<file path="src/rtl/fbcpu_boot_loader.sv">
`default_nettype none
// +--------------------------------------------------------------------------+
// | Module   : fbcpu_boot_loader                                              |
// | Function : Holds FBCPU in reset, streams a program image into block RAM   |
// |            from address 0, zero-fills the remainder, then releases the   |
// |            CPU and hands the RAM port to the CPU's MAR/MDRIn/RAMWr.      |
// | Options  : FBCPU_BOOT_CHECKSUM_EN - the i_last word is a checksum of the |
// |            data words (mod 2**DATA_WIDTH) and is not written to RAM.     |
// | Revision : 1.0 - initial release                                          |
// +--------------------------------------------------------------------------+
module fbcpu_boot_loader #(
  parameter int ADDRESS_WIDTH = 6,
  parameter int DATA_WIDTH    = 10,
  parameter int MEM_DEPTH     = 64
) (
  input  logic                     clk,
  input  logic                     rst,
  input  logic                     i_start,
  input  logic                     i_valid,
  output logic                     o_ready,
  input  logic [DATA_WIDTH-1:0]    i_data,
  input  logic                     i_last,
  input  logic [ADDRESS_WIDTH-1:0] cpu_addr,
  input  logic [DATA_WIDTH-1:0]    cpu_wdata,
  input  logic                     cpu_we,
  output logic [ADDRESS_WIDTH-1:0] ram_addr,
  output logic [DATA_WIDTH-1:0]    ram_wdata,
  output logic                     ram_we,
  output logic                     o_cpu_rst,
  output logic                     o_done,
  output logic                     o_err,
  output logic [ADDRESS_WIDTH:0]   o_count
);

  typedef enum logic [2:0] {
    S_IDLE  = 3'd0,
    S_LOAD  = 3'd1,
    S_CLEAR = 3'd2,
    S_RUN   = 3'd3,
    S_ERROR = 3'd4
  } state_t;

  localparam logic [ADDRESS_WIDTH-1:0] c_LAST_ADDR = ADDRESS_WIDTH'(MEM_DEPTH - 1);

  state_t                   r_state;
  logic [ADDRESS_WIDTH-1:0] r_ptr;
  logic [ADDRESS_WIDTH:0]   r_count;
  logic                     r_cpuRst;
  logic                     r_done;
  logic                     r_err;
`ifdef FBCPU_BOOT_CHECKSUM_EN
  logic [DATA_WIDTH-1:0]    r_sum;
`endif

  logic w_handshake;
  logic w_atEnd;

  assign o_ready     = (r_state == S_LOAD);
  assign w_handshake = i_valid & o_ready;
  assign w_atEnd     = (r_ptr == c_LAST_ADDR);

  assign o_cpu_rst = r_cpuRst;
  assign o_done    = r_done;
  assign o_err     = r_err;
  assign o_count   = r_count;

  // RAM port steering: loader owns it during LOAD/CLEAR, CPU only in RUN.
  always_comb begin
    ram_we    = 1'b0;
    ram_addr  = '0;
    ram_wdata = '0;
    case (r_state)
      S_LOAD: begin
`ifdef FBCPU_BOOT_CHECKSUM_EN
        ram_we    = w_handshake & ~i_last;
`else
        ram_we    = w_handshake;
`endif
        ram_addr  = r_ptr;
        ram_wdata = i_data;
      end
      S_CLEAR: begin
        ram_we    = 1'b1;
        ram_addr  = r_ptr;
        ram_wdata = '0;
      end
      S_RUN: begin
        // A reload request cuts the CPU off in the same cycle.
        ram_we    = cpu_we & ~i_start;
        ram_addr  = cpu_addr;
        ram_wdata = cpu_wdata;
      end
      default: begin
        ram_we    = 1'b0;
        ram_addr  = '0;
        ram_wdata = '0;
      end
    endcase
  end

  always_ff @(posedge clk) begin
    if (!rst) begin
      r_state  <= S_IDLE;
      r_ptr    <= '0;
      r_count  <= '0;
      r_cpuRst <= 1'b1;
      r_done   <= 1'b0;
      r_err    <= 1'b0;
`ifdef FBCPU_BOOT_CHECKSUM_EN
      r_sum    <= '0;
`endif
    end else begin
      case (r_state)
        S_IDLE, S_RUN, S_ERROR: begin
          if (i_start) begin
            r_state  <= S_LOAD;
            r_ptr    <= '0;
            r_count  <= '0;
            r_cpuRst <= 1'b1;
            r_done   <= 1'b0;
            r_err    <= 1'b0;
`ifdef FBCPU_BOOT_CHECKSUM_EN
            r_sum    <= '0;
`endif
          end
        end

        S_LOAD: begin
          if (w_handshake) begin
`ifdef FBCPU_BOOT_CHECKSUM_EN
            if (i_last) begin
              // Checksum slot was never written, so clearing starts at r_ptr.
              if (i_data == r_sum) begin
                r_state <= S_CLEAR;
              end else begin
                r_state <= S_ERROR;
                r_err   <= 1'b1;
              end
            end else begin
              r_ptr   <= r_ptr + ADDRESS_WIDTH'(1);
              r_count <= r_count + (ADDRESS_WIDTH+1)'(1);
              r_sum   <= r_sum + i_data;
              if (w_atEnd) begin
                r_state <= S_ERROR;
                r_err   <= 1'b1;
              end
            end
`else
            r_ptr   <= r_ptr + ADDRESS_WIDTH'(1);
            r_count <= r_count + (ADDRESS_WIDTH+1)'(1);
            if (w_atEnd) begin
              if (i_last) begin
                r_state  <= S_RUN;
                r_cpuRst <= 1'b0;
                r_done   <= 1'b1;
              end else begin
                r_state <= S_ERROR;
                r_err   <= 1'b1;
              end
            end else if (i_last) begin
              r_state <= S_CLEAR;
            end
`endif
          end
        end

        S_CLEAR: begin
          r_ptr <= r_ptr + ADDRESS_WIDTH'(1);
          if (w_atEnd) begin
            r_state  <= S_RUN;
            r_cpuRst <= 1'b0;
            r_done   <= 1'b1;
          end
        end

        default: begin
          r_state <= S_IDLE;
        end
      endcase
    end
  end

endmodule
`default_nettype wire

</file>
<file path="config.mk">
export PLATFORM = ihp-sg13g2
export DESIGN_NAME = fbcpu_boot_loader
export DESIGN_NICKNAME = d
export VERILOG_FILES = /design/src/rtl/fbcpu_boot_loader.sv
export SDC_FILE = /design/constraint.sdc
export NUM_CORES = 1
export LEC_CHECK = 0
export ABC_AREA = 1
export BUFFER_PORTS_ARGS = -buffer_cell sg13g2_buf_2
export CAP_MARGIN = 20
export CORE_UTILIZATION = 51
export CTS_BUF_LIST = sg13g2_buf_8
export DETAILED_ROUTE_END_ITERATION = 8
export GPL_TIMING_DRIVEN = 0
export PLACE_DENSITY = 0.81
export SLEW_MARGIN = 0
export SYNTH_ARGS = -nofsm -noshare
export SYNTH_HDL_FRONTEND = slang
export SYNTH_SLANG_ARGS = --single-unit
</file>
<file path="constraint.sdc">
create_clock -name clk -period 1.3 [get_ports clk]
set_input_delay 0.26 -clock clk [delete_from_list [all_inputs] [get_ports clk]]
set_output_delay 0.26 -clock clk [all_outputs]
set_load 0.01 [all_outputs]
</file>
# == Word-level counts from Yosys, hierarchy flattened ==
# Cells that the tools add are included.
# classes
n_addsub,2
eq_ne,12
muxes,32
n_bitwise,3
reduce_logical,10
# op_table
operator,count
one-hot mux 10 bit (2 select lines),1
two-way mux 3 bit,6
one-hot mux 6 bit (3 select lines),1
two-way mux 7 bit,2
one-hot mux 7 bit (2 select lines),1
two-way mux 1 bit,13
two-way mux 6 bit,2
one-hot mux 6 bit (2 select lines),1
one-hot mux 1 bit (3 select lines),3
one-hot mux 3 bit (3 select lines),1
adder 7 x 1 -> 7 bit (second input constant),1
adder 6 x 1 -> 6 bit (second input constant),1
equality test 3 x 2 -> 1 bit (second input constant),2
equality test 6 bit (second input constant),1
inequality test 2 x 1 -> 1 bit (second input constant),3
inequality test 2 bit (second input constant),3
AND reduction 3 bit,2
AND reduction 6 bit,1
AND reduction 5 bit,1
AND reduction 4 bit,1
equality test 3 x 1 -> 1 bit (second input constant),1
equality test 3 bit (second input constant),1
logical NOT 3 bit,1
inequality test 3 x 1 -> 1 bit (second input constant),1
other kinds (7),8
# word_totals
ff_bits,19
output_inout_bits,28

# == Longest topological paths before layout ==
# Gate-level depths: netlist of run 1.
# logic_depth
word_depth,4
depth_mapped,10
ltp_nobuf,10

# == Worst setup path before layout of run 1 ==
# No wires, ideal clock.
# synth_path
path_type,register -> output
from,register r_state[2]
to,output ram_addr[0]
t_arrival_ns,0.755
t_required_ns,1.040
slack_ns,0.285
stages_incl_launch_ff,7
path_buffers,1
path_cell_list,dfrbpq_1 -> inv_1 -> nand3_1 -> inv_1 -> buf_1 -> nand2_1 -> o21ai_1
# synth_via
elab_chain_cells,3
word_cells_on_any_way,5
classes_between,eq/ne: 3; mux: 1; reduce/logical: 1
# synth_rtl
item,line_no,source
from (decl),45,state_t r_state;
from (signal assigned),103,r_state <= S_IDLE;
from (signal assigned),116,r_state <= S_LOAD;
from (signal assigned),153,r_state <= S_RUN;
equality test 3 x 1 -> 1 bit or equality test 3 x 2 -> 1 bit (tied branches),72,case (r_state)
OR reduction 2 bit (no line),n/a,
one-hot mux 6 bit (2 select lines) *,72,
to (decl),26,"output logic [ADDRESS_WIDTH-1:0] ram_addr,"
# Mark *: on every way between the ends. The rest lies on a longest branch, timed or not.

# == Worst setup path in the final report of run 1 ==
# layout_path
from,register r_state[1]
to,output ram_wdata[7]
# layout_via
elab_chain_cells,2
word_cells_on_any_way,3
classes_between,eq/ne: 2; mux: 1
# layout_rtl
item,line_no,source
equality test 3 x 2 -> 1 bit or equality test 3 x 1 -> 1 bit (tied branches),72,
one-hot mux 10 bit (2 select lines) *,72,
to (decl),27,"output logic [DATA_WIDTH-1:0] ram_wdata,"
# Marked as above.

==> results.md, run 1 <==
- CP most frequent cell: buf_1
- # rows: 17
- Syn Std Cell Area: 2295 sq um
- Int Power: about 0.0016 W
- Min Clock Period, post-route: 1.240 ns
- Crit Path Max Fanout: 8
- Crit. End Element: output port
- Worst-Skew Late Latency: 0.14 ns
- Final WL: 5495 um
- Period utilisation layout: between 90 and 100%
- Final RePlAce weighted congestion: 0.5893
- Switching portion of total power: 31.52%
- Metal4 routed WL: around 84 um
- Clock Tree Buf Depth: 2
- Initial antenna violation count: 0
- Slew margin rel.: 92.41%
- Crit path DAT: about 0.98 ns
- Outcome: finished clean
- Total Routing Usage GR: 7.438%
- Final worst slack: about 0.060 ns
- Core Area: about 4300 sq um
- Top Ports: 60
- Metal2 wire length: 2706 um
- Leakage Power: 82.34 nW
- Share of cells above drive strength 1: between 30% and 40%
- Synth unique cells: 21
- Setup_tns: 0 ns
- Drt drc: 0
- Min-Delay Path Class: register to register
- Initial Util: 53.53%
- Via-to-Cell Ratio: 4.918
- Max-cap violations: 0
- Post-cts hold buffer count: 0
- Crit Path Category: register to output port
- Chip height: about 100 um
- PwrDens: 685.2 nW/um^2
- Ant diodes: 0
- Slowest-stage cell, CP: dfrbpq_2
- Final Hold Fails: 0
- CTS buffer count: 5
- Combinational share of power: approximately two fifths
- Crit path launch type: register
- Sequential fraction of the synthesis area: 40.55%
- Total iterations of the first detailed-routing run: 4
- Crit path cell chain: buf_1, nand3_1, inv_2, buf_1, buf_8, nand2_1, o21ai_1, buf_2
- Fmax achieved: 0.8061 GHz
- Seq pwr share: 41.9%
- Die area: roughly 10000 sq um
- H-Tree Depth: 2
- DR WL Metal3: 2704 um
- DRT iter0 DRCs: 104
- VDD IR-drop max: around 13 mV
- CP delay by family, top: buffers and inverters
- Clock-pin slew on the worst setup and hold paths: 0.03 ns
- Slew Limit Fails: 0
- Post-place setup slack: -0.02817 ns
- WL per Instance: ~19 um
- Avg Inst Size Synth: 12.14 sq um
- CTS tree: built
- Post-DP HPWL: between 4000 and 5000 um
- P_sw: about 0.00072 W
- Count of nets after finishing: between 300 and 400
- Max-fanout violation count: 0
- Worst-margin pin slew: 0.1903 ns
- Worst EP required: 1.04 ns
- Tap cell count: 0
- GRT overflow: 0
- Largest stage delay, worst path: 0.20 ns
- Number of global-route vias before repair: ~1400
- Yosys warns: 1
- Routed Antenna Nets: 0
- Sinks on Clock Net: 19
- Setup Viol. Count Final: 0
- Port bufs: 59
- Largest net degree at the start of global routing: 9
- Die W: around 100 um
- Buf+Inv Stages, Crit Path: 5
- Filler cells: 206
- Vias: between 1000 and 1500
- Part of the power in the clock network: 19.2%
- Cell chosen for the clock root: buf_8
- Final Util: 77.23%
- P&R area growth vs syn: 44.27%
- Worst Skew: 0.002509 ns
- First-pass GRT wire length: 8676 um
- Syn Inst Count: 189
- Seq cells post-synth: 19
- Hold_ws: 0.2804 ns
[cells in the mapped netlist]
cell	instances	share of area, %
tiehi	1	0.32
nor2_2	2	0.95
inv_2	3	0.95
nor2_1	16	5.1
nand2b_1	1	0.40
nor3_2	1	0.71
nor3_1	10	4.0
buf_1	2	0.63
nor2b_1	3	1.2
inv_4	1	0.47
nand4_1	2	0.95
nand2_1	34	11
a21oi_1	20	7.9
nand3_1	10	4.0
o21ai_1	20	7.9
and2_1	1	0.40
a21o_1	1	0.55
a21oi_2	2	1.3
dfrbpq_1	19	41
nand2_2	7	3.3
inv_1	33	7.8
[routing by layer]
| metal | part of all wire [%] | GRT usage, % |
|---|---|---|
| Metal5 | 0 | 0 |
| Metal4 | 1.5 | 0 |
| Metal3 | 49 | 12.61 |
| Metal2 | 49 | 17.82 |
[cells by family (layout without fill, tap and decap cells)]
group	Yosys count	in the layout	share of synthesized area [%]
simple gates	87	87	31.62
other cells	1	19	0.3162
compound gates	43	43	17.63
buf+inv	39	123	9.881
flops	19	19	40.55
[worst reg2reg max path, stage delays in order (launching register included)]
cell      delay (ns)
dfrbpq_2        0.20
inv_2           0.04
nand3_1         0.05
buf_1           0.08
buf_1           0.06
buf_1           0.08
nor2_2          0.04
a21oi_2         0.10
nand2_2         0.16
inv_2           0.07
nand3_1         0.10
a21oi_1         0.08
[metrics by stage]
stage	area (sq um)	instances	power, W
2_1_floorplan	2426	207	0.001420
3_3_place_gp	2961	266	0.001671
3_5_place_dp	2990	270	0.001691
4_1_cts	3202	286	0.002193
5_1_grt	3311	291	0.002413
6_report	3311	291	0.002269
[worst paths after layout]
check | startpoint | endpoint | slack [ns] | cells after the start
worst max-delay path | r_state[1] | ram_wdata[7] | 0.06 | 8
worst min-delay path | o_err | o_err | 0.28 | 2
worst max register to register | r_state[1] | o_count[6] | 0.12 | 11
worst min register to register | o_err | o_err | 0.28 | 2
[state kept, by name (all words and copies together) (netlist names)]
register	cells
o_count	7
o_cpu_rst	1
o_done	1
o_err	1
r_ptr	6
r_state	3
[cells in the final DEF, fill, tap and decap left out, drive strengths merged]
| cell type | n |
|---|---|
| buf | 85 |
| nand2 | 41 |
| inv | 38 |
| a21oi | 22 |
| o21ai | 20 |
| tiehi | 19 |
| dfrbpq | 19 |
| nor2 | 18 |
| nor3 | 11 |
| nand3 | 10 |
| nor2b | 3 |
| nand4 | 2 |
| a21o | 1 |
| nand2b | 1 |
| and2 | 1 |
[power by group through the flow]
stage	clock network (W)	registers (W)	logic, W
5_1_grt	0.000470	0.000956	0.000988
3_3_place_gp	0	0.000949	0.000722
3_5_place_dp	0	0.000951	0.000740
2_1_floorplan	0	0.000950	0.000470
4_1_cts	0.000441	0.000947	0.000804
6_report	0.000435	0.000950	0.000884
[what timing repair did]
| action | 4_1_cts | 5_1_grt |
|---|---|---|
| endpoints found under the setup margin | 14 | 33 |
| setup buffers | 10 | 6 |
| resized for setup | 7 | 14 |
| pin swaps | 2 | 6 |
[area by class of cell]
| class | instances | area (sq um) | share of cell area (%) |
|---|---|---|---|
| Multi-Input combinational cell | 130 | 1156 | 34.90 |
| Sequential cell | 19 | 936.2 | 28.27 |
| Timing Repair Buffer | 78 | 723.9 | 21.86 |
| Inverter | 37 | 217.7 | 6.575 |
| Tie cell | 19 | 137.9 | 4.164 |
| Clock buffer | 5 | 117.9 | 3.562 |
| Buffer | 2 | 16.33 | 0.4932 |
| Clock inverter | 1 | 5.443 | 0.1644 |
Power figures use the tool's default switching activity.
==> run 2, diff against run 1 <==
--- a/config.mk
+++ b/config.mk
@@ -5,15 +5,16 @@
 export SDC_FILE = /design/constraint.sdc
 export NUM_CORES = 1
 export LEC_CHECK = 0
-export ABC_AREA = 1
+export ABC_AREA = 0
 export BUFFER_PORTS_ARGS = -buffer_cell sg13g2_buf_2
 export CAP_MARGIN = 20
-export CORE_UTILIZATION = 51
+export CORE_UTILIZATION = 53
 export CTS_BUF_LIST = sg13g2_buf_8
 export DETAILED_ROUTE_END_ITERATION = 8
 export GPL_TIMING_DRIVEN = 0
 export PLACE_DENSITY = 0.81
-export SLEW_MARGIN = 0
+export SETUP_SLACK_MARGIN = 0.2
+export SLEW_MARGIN = 10
 export SYNTH_ARGS = -nofsm -noshare
 export SYNTH_HDL_FRONTEND = slang
 export SYNTH_SLANG_ARGS = --single-unit
==> run 2 against run 1 <==
The run now ends with setup timing unresolved. Setup slack worse by 0.29 ns. Die area up 6.9%. Utilization up 20 points. Count of clock-buffer cells in the layout unchanged. Clock skew up 0.0022 ns. Flip-flop and latch count unchanged.
==> results.md, run 2 <==
- Part of the power in the clock network: 21.0%
- Area after DPL: 3393 sq um
- Hold Path End: r_state[2]
- Tap cell count: 0
- H-Tree Depth: 2
- Crit path cell chain: buf_8, buf_16, buf_16, buf_16, nand2b_1, a21oi_1, o21ai_1, buf_2, o21ai_1, a21oi_1
- P_sw: 0.0006062 W
- Avg Inst Size Synth: 13.19 sq um
- Cell chosen for the clock root: buf_8
- CP most frequent cell: buf_16
- Largest stage delay, worst path: 0.25 ns
- Slew margin rel.: 88.95%
- P&R area growth vs syn: 74.90%
- Crit. End Element: register
- Crit path DAT: 1.54 ns
- Seq pwr share: 37.2%
- Core Area: between 4000 and 5000 sq um
- Crit Path Category: register to register
- Syn Std Cell Area: 2638 sq um
- Fmax achieved: around 0.65 GHz
- Count of nets after finishing: ~360
- Top post-synthesis cells by count: a21oi_1, nand2_1, nor2_1
- Synth area leaders: dfrbpq_1, a21oi_1, nand2_1
- Synth unique cells: 32
- GRT overflow: 0
- Count leader, synth: a21oi_1
- Vias: 2378
- Die area: 11140 sq um
- Total Routing Usage GR: 12.30%
- Min-Delay Path Class: input port to register
- Number of global-route vias before repair: 2001
- Slowest-stage cell, CP: a21oi_1
- Drt drc: 0
- Outcome: finished, violations left
- Via-to-Cell Ratio: 7.250
- Sinks on Clock Net: 19
- WL per Instance: between 30 and 40 um
- Final Hold Fails: 0
- Combinational share of power: 41.8%
- CTS buffer count: 5
- Switching portion of total power: 26.94%
- Worst reg2reg setup slack: -0.23 ns
- Top FF cell, synth: dfrbpq_1
- Worst Reg-to-Reg Cells: 10
- Clock Tree Buf Depth: 2
- Worst hold path depth: 3
- Chip height: 105.6 um
- Int Power: approximately 0.0016 W
- Top Ports: 60
- PwrDens: between 400 and 500 nW/um^2
- Die W: 105.6 um
- Reg-to-reg endpoint: o_count[6]
- Worst-Skew Late Latency: 0.15 ns
- Final Util: 96.77%
- Syn Inst Count: 200
- Ant diodes: 0
- Setup Viol. Count Final: 35
- Slew Limit Fails: 0
- Worst Skew: 0.004697 ns
- Failing checks: setup timing
- Worst EP required: 1.31 ns
- VDD IR-drop max: 7.828 mV
- DRT iter0 DRCs: approximately 290
- Clock-pin slew on the worst setup and hold paths: about 0.03 ns
- Critical register-to-register path startpoint: r_state[0]
- First-pass GRT wire length: 14620 um
- Crit Path Max Fanout: 4
- Port bufs: 59
- Initial antenna violation count: 0
- Leakage Power: 79.79 nW
- Area share of the largest cell type after synthesis: 35.29%
- Period utilisation layout: 117.6%
- Max-cap violations: 0
- RSZ-0062 raised after global routing: yes
- Yosys warns: 1
- CTS tree: built
- Final Cell Area: approximately 4600 sq um
- Seq cells post-synth: 19
- Final WL: approximately 12000 um
- Final RePlAce weighted congestion: 0.4723
- Routed Antenna Nets: 0
- Total iterations of the first detailed-routing run: 6
- Post-DP HPWL: around 5000 um
- Min-delay src: rst
- Crit path launch type: register
- Share of cells above drive strength 1: 41.77%
- Largest net degree at the start of global routing: 9
- # rows: 18
- Max reg flops: 7
- Post-cts hold buffer count: 0
- Min Clock Period, post-route: 1.529 ns
- Most common cell after layout, fill and taps aside: buf_2
- Yosys top cell by area: dfrbpq_1
- Worst-margin pin slew: 0.2771 ns
- Initial Util: 55.33%
- Most frequent cells in the layout: buf_2, buf_1, o21ai_1, tiehi, dfrbpq_1
- Final worst slack: -0.2285 ns
- Sequential fraction of the synthesis area: 35.29%
- Max-fanout violation count: 0
run 2: metal layers:
metal	routed length (um)	track usage [%]	part of all wire (%)
Metal5	21	0	0.18
Metal4	2391	2.036	20
Metal3	4319	15.56	36
Metal2	5217	34.35	44
run 2: what timing repair did:
| action | 4_1_cts | 5_1_grt |
|---|---|---|
| setup buffers | 26 | 7 |
| resized for setup | 89 | 21 |
| pin swaps | 20 | 22 |
| endpoints found under the setup margin | 37 | 36 |
run 2: metrics by stage:
stage	worst slack (ns)	power [W]	instances	setup TNS [ns]	hold slack [ns]
2_1_floorplan	0.2227	0.001085	218	0	0.2938
3_3_place_gp	0.01693	0.001217	277	0	0.2883
3_5_place_dp	-0.3352	0.001242	289	-1.835	0.2902
4_1_cts	-0.07205	0.002042	321	-1.214	0.2931
5_1_grt	-0.2600	0.002309	328	-4.524	0.3114
6_report	-0.2285	0.002250	328	-2.615	0.3196
run 2: cell type report:
class                      instances  area, sq um
buffer                            12        308.4
clock buffer                       5        117.9
clock inverter                     1        5.443
fill                              57        154.2
inverter                           9        54.43
multi-input combinational        159         1678
sequential                        19        932.6
tie                               19        137.9
timing repair buffer             104         1379
run 2: critical path, delay by kind of cell, from the launching register on:
family                 cells  cell delay (ns)
AND/OR/NAND/NOR            1             0.11
buffers and inverters      5             0.41
AO/OA/AOI/OAI              4             0.68
flip-flops                 1             0.19
run 2: cell families (layout without fill, tap and decap cells):
logic type / after synthesis / count (layout) / share of synthesized area, %
simple gates: 92 / 92 / 31.30
compound gates: 59 / 59 / 21.59
buf+inv: 21 / 131 / 6.466
flops: 19 / 19 / 35.29
mux: 5 / 5 / 3.439
xor+xnor: 3 / 3 / 1.651
other cells: 1 / 19 / 0.2751
run 2: power by group through the flow:
stage,logic (W),registers (W),clock network [W]
after floorplan,0.000242,0.000843,0
after global placement,0.000374,0.000842,0
after detailed placement,0.000402,0.000839,0
after CTS,0.000757,0.000834,0.000451
after global routing,0.000975,0.000839,0.000495
final,0.000940,0.000837,0.000472
run 2: worst max-delay path by stage:
stage / end / slack (ns) / depth (start not counted) / from
2_1_floorplan: ram_addr[3] / 0.22 / 6 / r_state[0]
3_3_place_gp: ram_addr[3] / 0.02 / 7 / r_state[0]
3_5_place_dp: ram_addr[3] / -0.34 / 10 / r_state[0]
4_1_cts: ram_addr[3] / -0.07 / 10 / r_state[0]
5_1_grt: ram_addr[4] / -0.26 / 9 / r_state[1]
6_report: o_count[6] / -0.23 / 10 / r_state[0]
==> run 3, diff against run 2 <==
--- a/config.mk
+++ b/config.mk
@@ -8,6 +8,7 @@
 export ABC_AREA = 0
 export BUFFER_PORTS_ARGS = -buffer_cell sg13g2_buf_2
 export CAP_MARGIN = 20
+export CORE_MARGIN = 20
 export CORE_UTILIZATION = 53
 export CTS_BUF_LIST = sg13g2_buf_8
 export DETAILED_ROUTE_END_ITERATION = 8
==> run 3 against run 2 <==
The flow now stops in 5_1_grt. Area after synthesis unchanged. Synthesized cell count unchanged.
==> results.md, run 3 <==
- Outcome: aborted with a tool error
- Exit stage: 5_1_grt
- Log Error: [ERROR DPL-0038] Utilization greater than 100%, impossible to legalize
- Chip height: about 110 um
- Sequential fraction of the synthesis area: about a third
- Top FF cell, synth: dfrbpq_1
- Syn Inst Count: 200
- CTS buffer count: 5
- Yosys top cell by area: dfrbpq_1
- Avg Inst Size Synth: 13.19 sq um
- Initial Util: 58.58%
- Post-cts hold buffer count: 0
- Die W: around 110 um
- Seq cells post-synth: 19
- Area share of the largest cell type after synthesis: 35.29%
- Final RePlAce weighted congestion: 0.5733
- End pin of the worst setup path after global-route repair: r_ptr[3]$_SDFFE_PN0P_/D
- Synth area leaders: dfrbpq_1, a21oi_1, nand2_1
- Cell chosen for the clock root: buf_8
- Sinks on Clock Net: 19
- Worst EP Category: sequential cell input
- Post-DP HPWL: 5452 um
- Count leader, synth: a21oi_1
- Top post-synthesis cells by count: a21oi_1, nand2_1, nor2_1
- Syn Std Cell Area: 2638 sq um
- Synth unique cells: 32
- H-Tree Depth: 2
- Port bufs: 59
- Yosys warns: 1
- Clock Tree Buf Depth: 2
- # rows: 17
- Top Ports: 60
- Largest net degree at the start of global routing: 9
==> run 3: cell families after synthesis <==
logic type	Yosys count	share of synthesized area (%)
other cells	1	0.2751
mux	5	3.439
compound gates	59	21.59
flops	19	35.29
xor+xnor	3	1.651
simple gates	92	31.30
buf+inv	21	6.466
==> run 3: what timing repair did <==
item / CTS
setup buffers: 29
gates resized for setup: 86
setup endpoints to repair: 36
pin swaps: 32
==> run 3: stage by stage <==
step / setup WS (ns) / hold slack, ns / cells / cell area [sq um]
detailed placement: -0.3206 / 0.2881 / 289 / 3393
floorplan: 0.2227 / 0.2938 / 218 / 2771
global placement: 0.03625 / 0.2826 / 277 / 3306
CTS: -0.07110 / 0.2934 / 324 / 4393
==> run 4, diff against run 3 <==
--- a/config.mk
+++ b/config.mk
@@ -8,13 +8,11 @@
 export ABC_AREA = 0
 export BUFFER_PORTS_ARGS = -buffer_cell sg13g2_buf_2
 export CAP_MARGIN = 20
-export CORE_MARGIN = 20
-export CORE_UTILIZATION = 53
-export CTS_BUF_LIST = sg13g2_buf_8
+export CORE_AREA = 20 20 111 114
 export DETAILED_ROUTE_END_ITERATION = 8
+export DIE_AREA = 0 0 131 134
 export GPL_TIMING_DRIVEN = 0
-export PLACE_DENSITY = 0.81
-export SETUP_SLACK_MARGIN = 0.2
+export PLACE_DENSITY_LB_ADDON = 0.15
 export SLEW_MARGIN = 10
 export SYNTH_ARGS = -nofsm -noshare
 export SYNTH_HDL_FRONTEND = slang
==> run 4 against run 3 <==
The flow now finishes, with violations (setup timing).
==> results.md, run 4 (synthesized netlist as in run 2, its figures left out) <==
- Period utilisation layout: 104.1%
- Ant diodes: 0
- Reg-to-reg endpoint: o_count[2]
- Critical Path Stages: 9
- H-Tree Depth: 2
- Outcome: finished, violations left
- Die W: roughly 130 um
- Worst-margin pin slew: about 0.21 ns
- Final Hold Fails: 0
- WL per Instance: 22.46 um
- Clock-pin slew on the worst setup and hold paths: 0.04 ns
- Leakage Power: about 290 nW
- Post-DP HPWL: 5291 um
- Failing checks: setup timing
- Slew Limit Fails: 0
- GRT overflow: 0
- Critical register-to-register path startpoint: r_state[1]
- CP most frequent cell: buf_16
- Crit path cell chain: buf_8, buf_16, buf_16, buf_16, buf_16, nor2b_2, a22oi_1, nor2_1, buf_2
- P&R area growth vs syn: 50.62%
- Initial antenna violation count: 0
- DRT iter0 DRCs: slightly above 70
- Slew margin rel.: about nine tenths
- Crit path from: r_state[1]
- Worst Reg-to-Reg Cells: 8
- Int Power: around 0.0013 W
- Combinational share of power: 33.7%
- Number of global-route vias before repair: about 1800
- Top Ports: 60
- Multi-input logic area: 1571 sq um
- Vias: 1707
- Min Clock Period, post-route: between 1 and 1.5 ns
- # rows: 24
- Port bufs: between 50 and 60
- Worst-Skew Late Latency: 0.19 ns
- Max-cap violations: 0
- Final RePlAce weighted congestion: 0.5530
- Final worst slack: -0.05344 ns
- CP delay by family, top: buffers and inverters
- P_sw: 0.0004214 W
- Max reg flops: 7
- Total Routing Usage GR: 5.407%
- Switching portion of total power: approximately 25%
- Seq pwr share: around half
- Tap cell count: 0
- VDD IR-drop max: about 3.6 mV
- Chip height: 134 um
- Routed Antenna Nets: 0
- Buf+Inv Stages, Crit Path: 6
- Worst EP required: between 1 and 1.5 ns
- Setup crit end: ram_addr[4]
- RSZ-0062 raised after global routing: yes
- Worst Skew: about 0.0046 ns
- Area after DPL: 3391 sq um
- Cell chosen for the clock root: buf_4
- Most common cell after layout, fill and taps aside: buf_2
- Count of nets after finishing: 348
- Crit path DAT: ~1.1 ns
- Crit Path Max Fanout: 8
- PwrDens: 425.6 nW/um^2
- Largest net degree at the start of global routing: 9
- Largest stage delay, worst path: 0.18 ns
- Drt drc: 0
- Crit path launch type: register
- Setup Viol. Count Final: 1
- Max-fanout violation count: 0
- Die area: roughly 18000 sq um
- Setup_tns: -0.05344 ns
- Share of cells above drive strength 1: a little under a third
- Hold_ws: 0.2405 ns
- Filler cells: 514
- Most frequent cells in the layout: buf_2, buf_1, a21oi_1, nand2_1, nor2_1
- CTS buffer count: 5
- Register area: a little over 900 sq um
- Crit Path Category: register to output port
- Initial Util: 32.05%
- Core Area: 8230 sq um
- Worst reg2reg setup slack: about 0.050 ns
- Clock Tree Buf Depth: 2
- Crit. End Element: output port
- Sinks on Clock Net: 19
- Fmax achieved: 0.7389 GHz
- CTS tree: built
- Via-to-Cell Ratio: around 5.4
- Final WL: 7076 um
- Part of the power in the clock network: between 15 and 20%
- First-pass GRT wire length: approximately 11000 um
- Total iterations of the first detailed-routing run: 4
- Min-Delay Path Class: input port to register
- Final Cell Area: between 3000 and 4000 sq um
- Slowest-stage cell, CP: dfrbpq_1
[run 4: final cells by class]
cell class | instances | area share, %
Clock inverter | 1 | 0.1370
Sequential cell | 19 | 23.47
Timing Repair Buffer | 93 | 24.11
Multi-Input combinational cell | 159 | 39.54
Clock buffer | 5 | 1.826
Tie cell | 19 | 3.470
Buffer | 10 | 6.164
Inverter | 9 | 1.279
[run 4: repair_timing]
action                                  in CTS  in global routing
pin swaps                                    6                  9
hold buffers                                 0                  0
hold endpoints to repair                     0                  0
setup buffers                                9                 15
endpoints found under the setup margin      28                 19
resized for setup                           37                 15
[run 4: how the worst min path moves through the flow]
stage	start	to	slack, ns	cells after the start
4_1_cts	rst	r_state[2]	0.23	3
3_3_place_gp	o_err	o_err	0.28	2
2_1_floorplan	o_err	o_err	0.29	2
6_report	rst	r_state[2]	0.24	3
5_1_grt	rst	r_state[2]	0.23	3
3_5_place_dp	o_err	o_err	0.29	2
[run 4: per-stage QoR]
step	util [%]	power [W]	cells	setup slack, ns
6_report	48.28	0.001691	315	-0.05344
5_1_grt	48.28	0.001768	315	-0.08408
4_1_cts	46.34	0.001696	303	-0.05969
3_5_place_dp	41.20	0.001244	289	-0.4173
3_3_place_gp	40.15	0.001223	277	-0.06434
2_1_floorplan	-	0.001084	218	0.1875
[run 4: metal layers]
metal   wire, um  share of wire [%]  vias to the layer above  GRT usage (%)
Metal1         -                  -                      918              -
Metal2      3777                 53                      755          13.65
Metal3      3141                 44                       34          8.668
Metal4       157                2.2                        0              0
Metal5         0                  0                        -              0
[run 4: worst reg2reg max path, delay by kind of cell, from the launching register on]
family	cells	stage delay (ns)
flops	1	0.19
buf+inv	3	0.24
compound gates	2	0.23
simple gates	3	0.46
[run 4: power by group through the flow]
stage                     Combinational (W)  Sequential [W]  Clock [W]
after floorplan                    0.000241        0.000843          0
after global placement             0.000380        0.000843          0
after detailed placement           0.000405        0.000839          0
after CTS                          0.000568        0.000833   0.000295
after global routing               0.000615        0.000837   0.000316
final                              0.000569        0.000837   0.000285
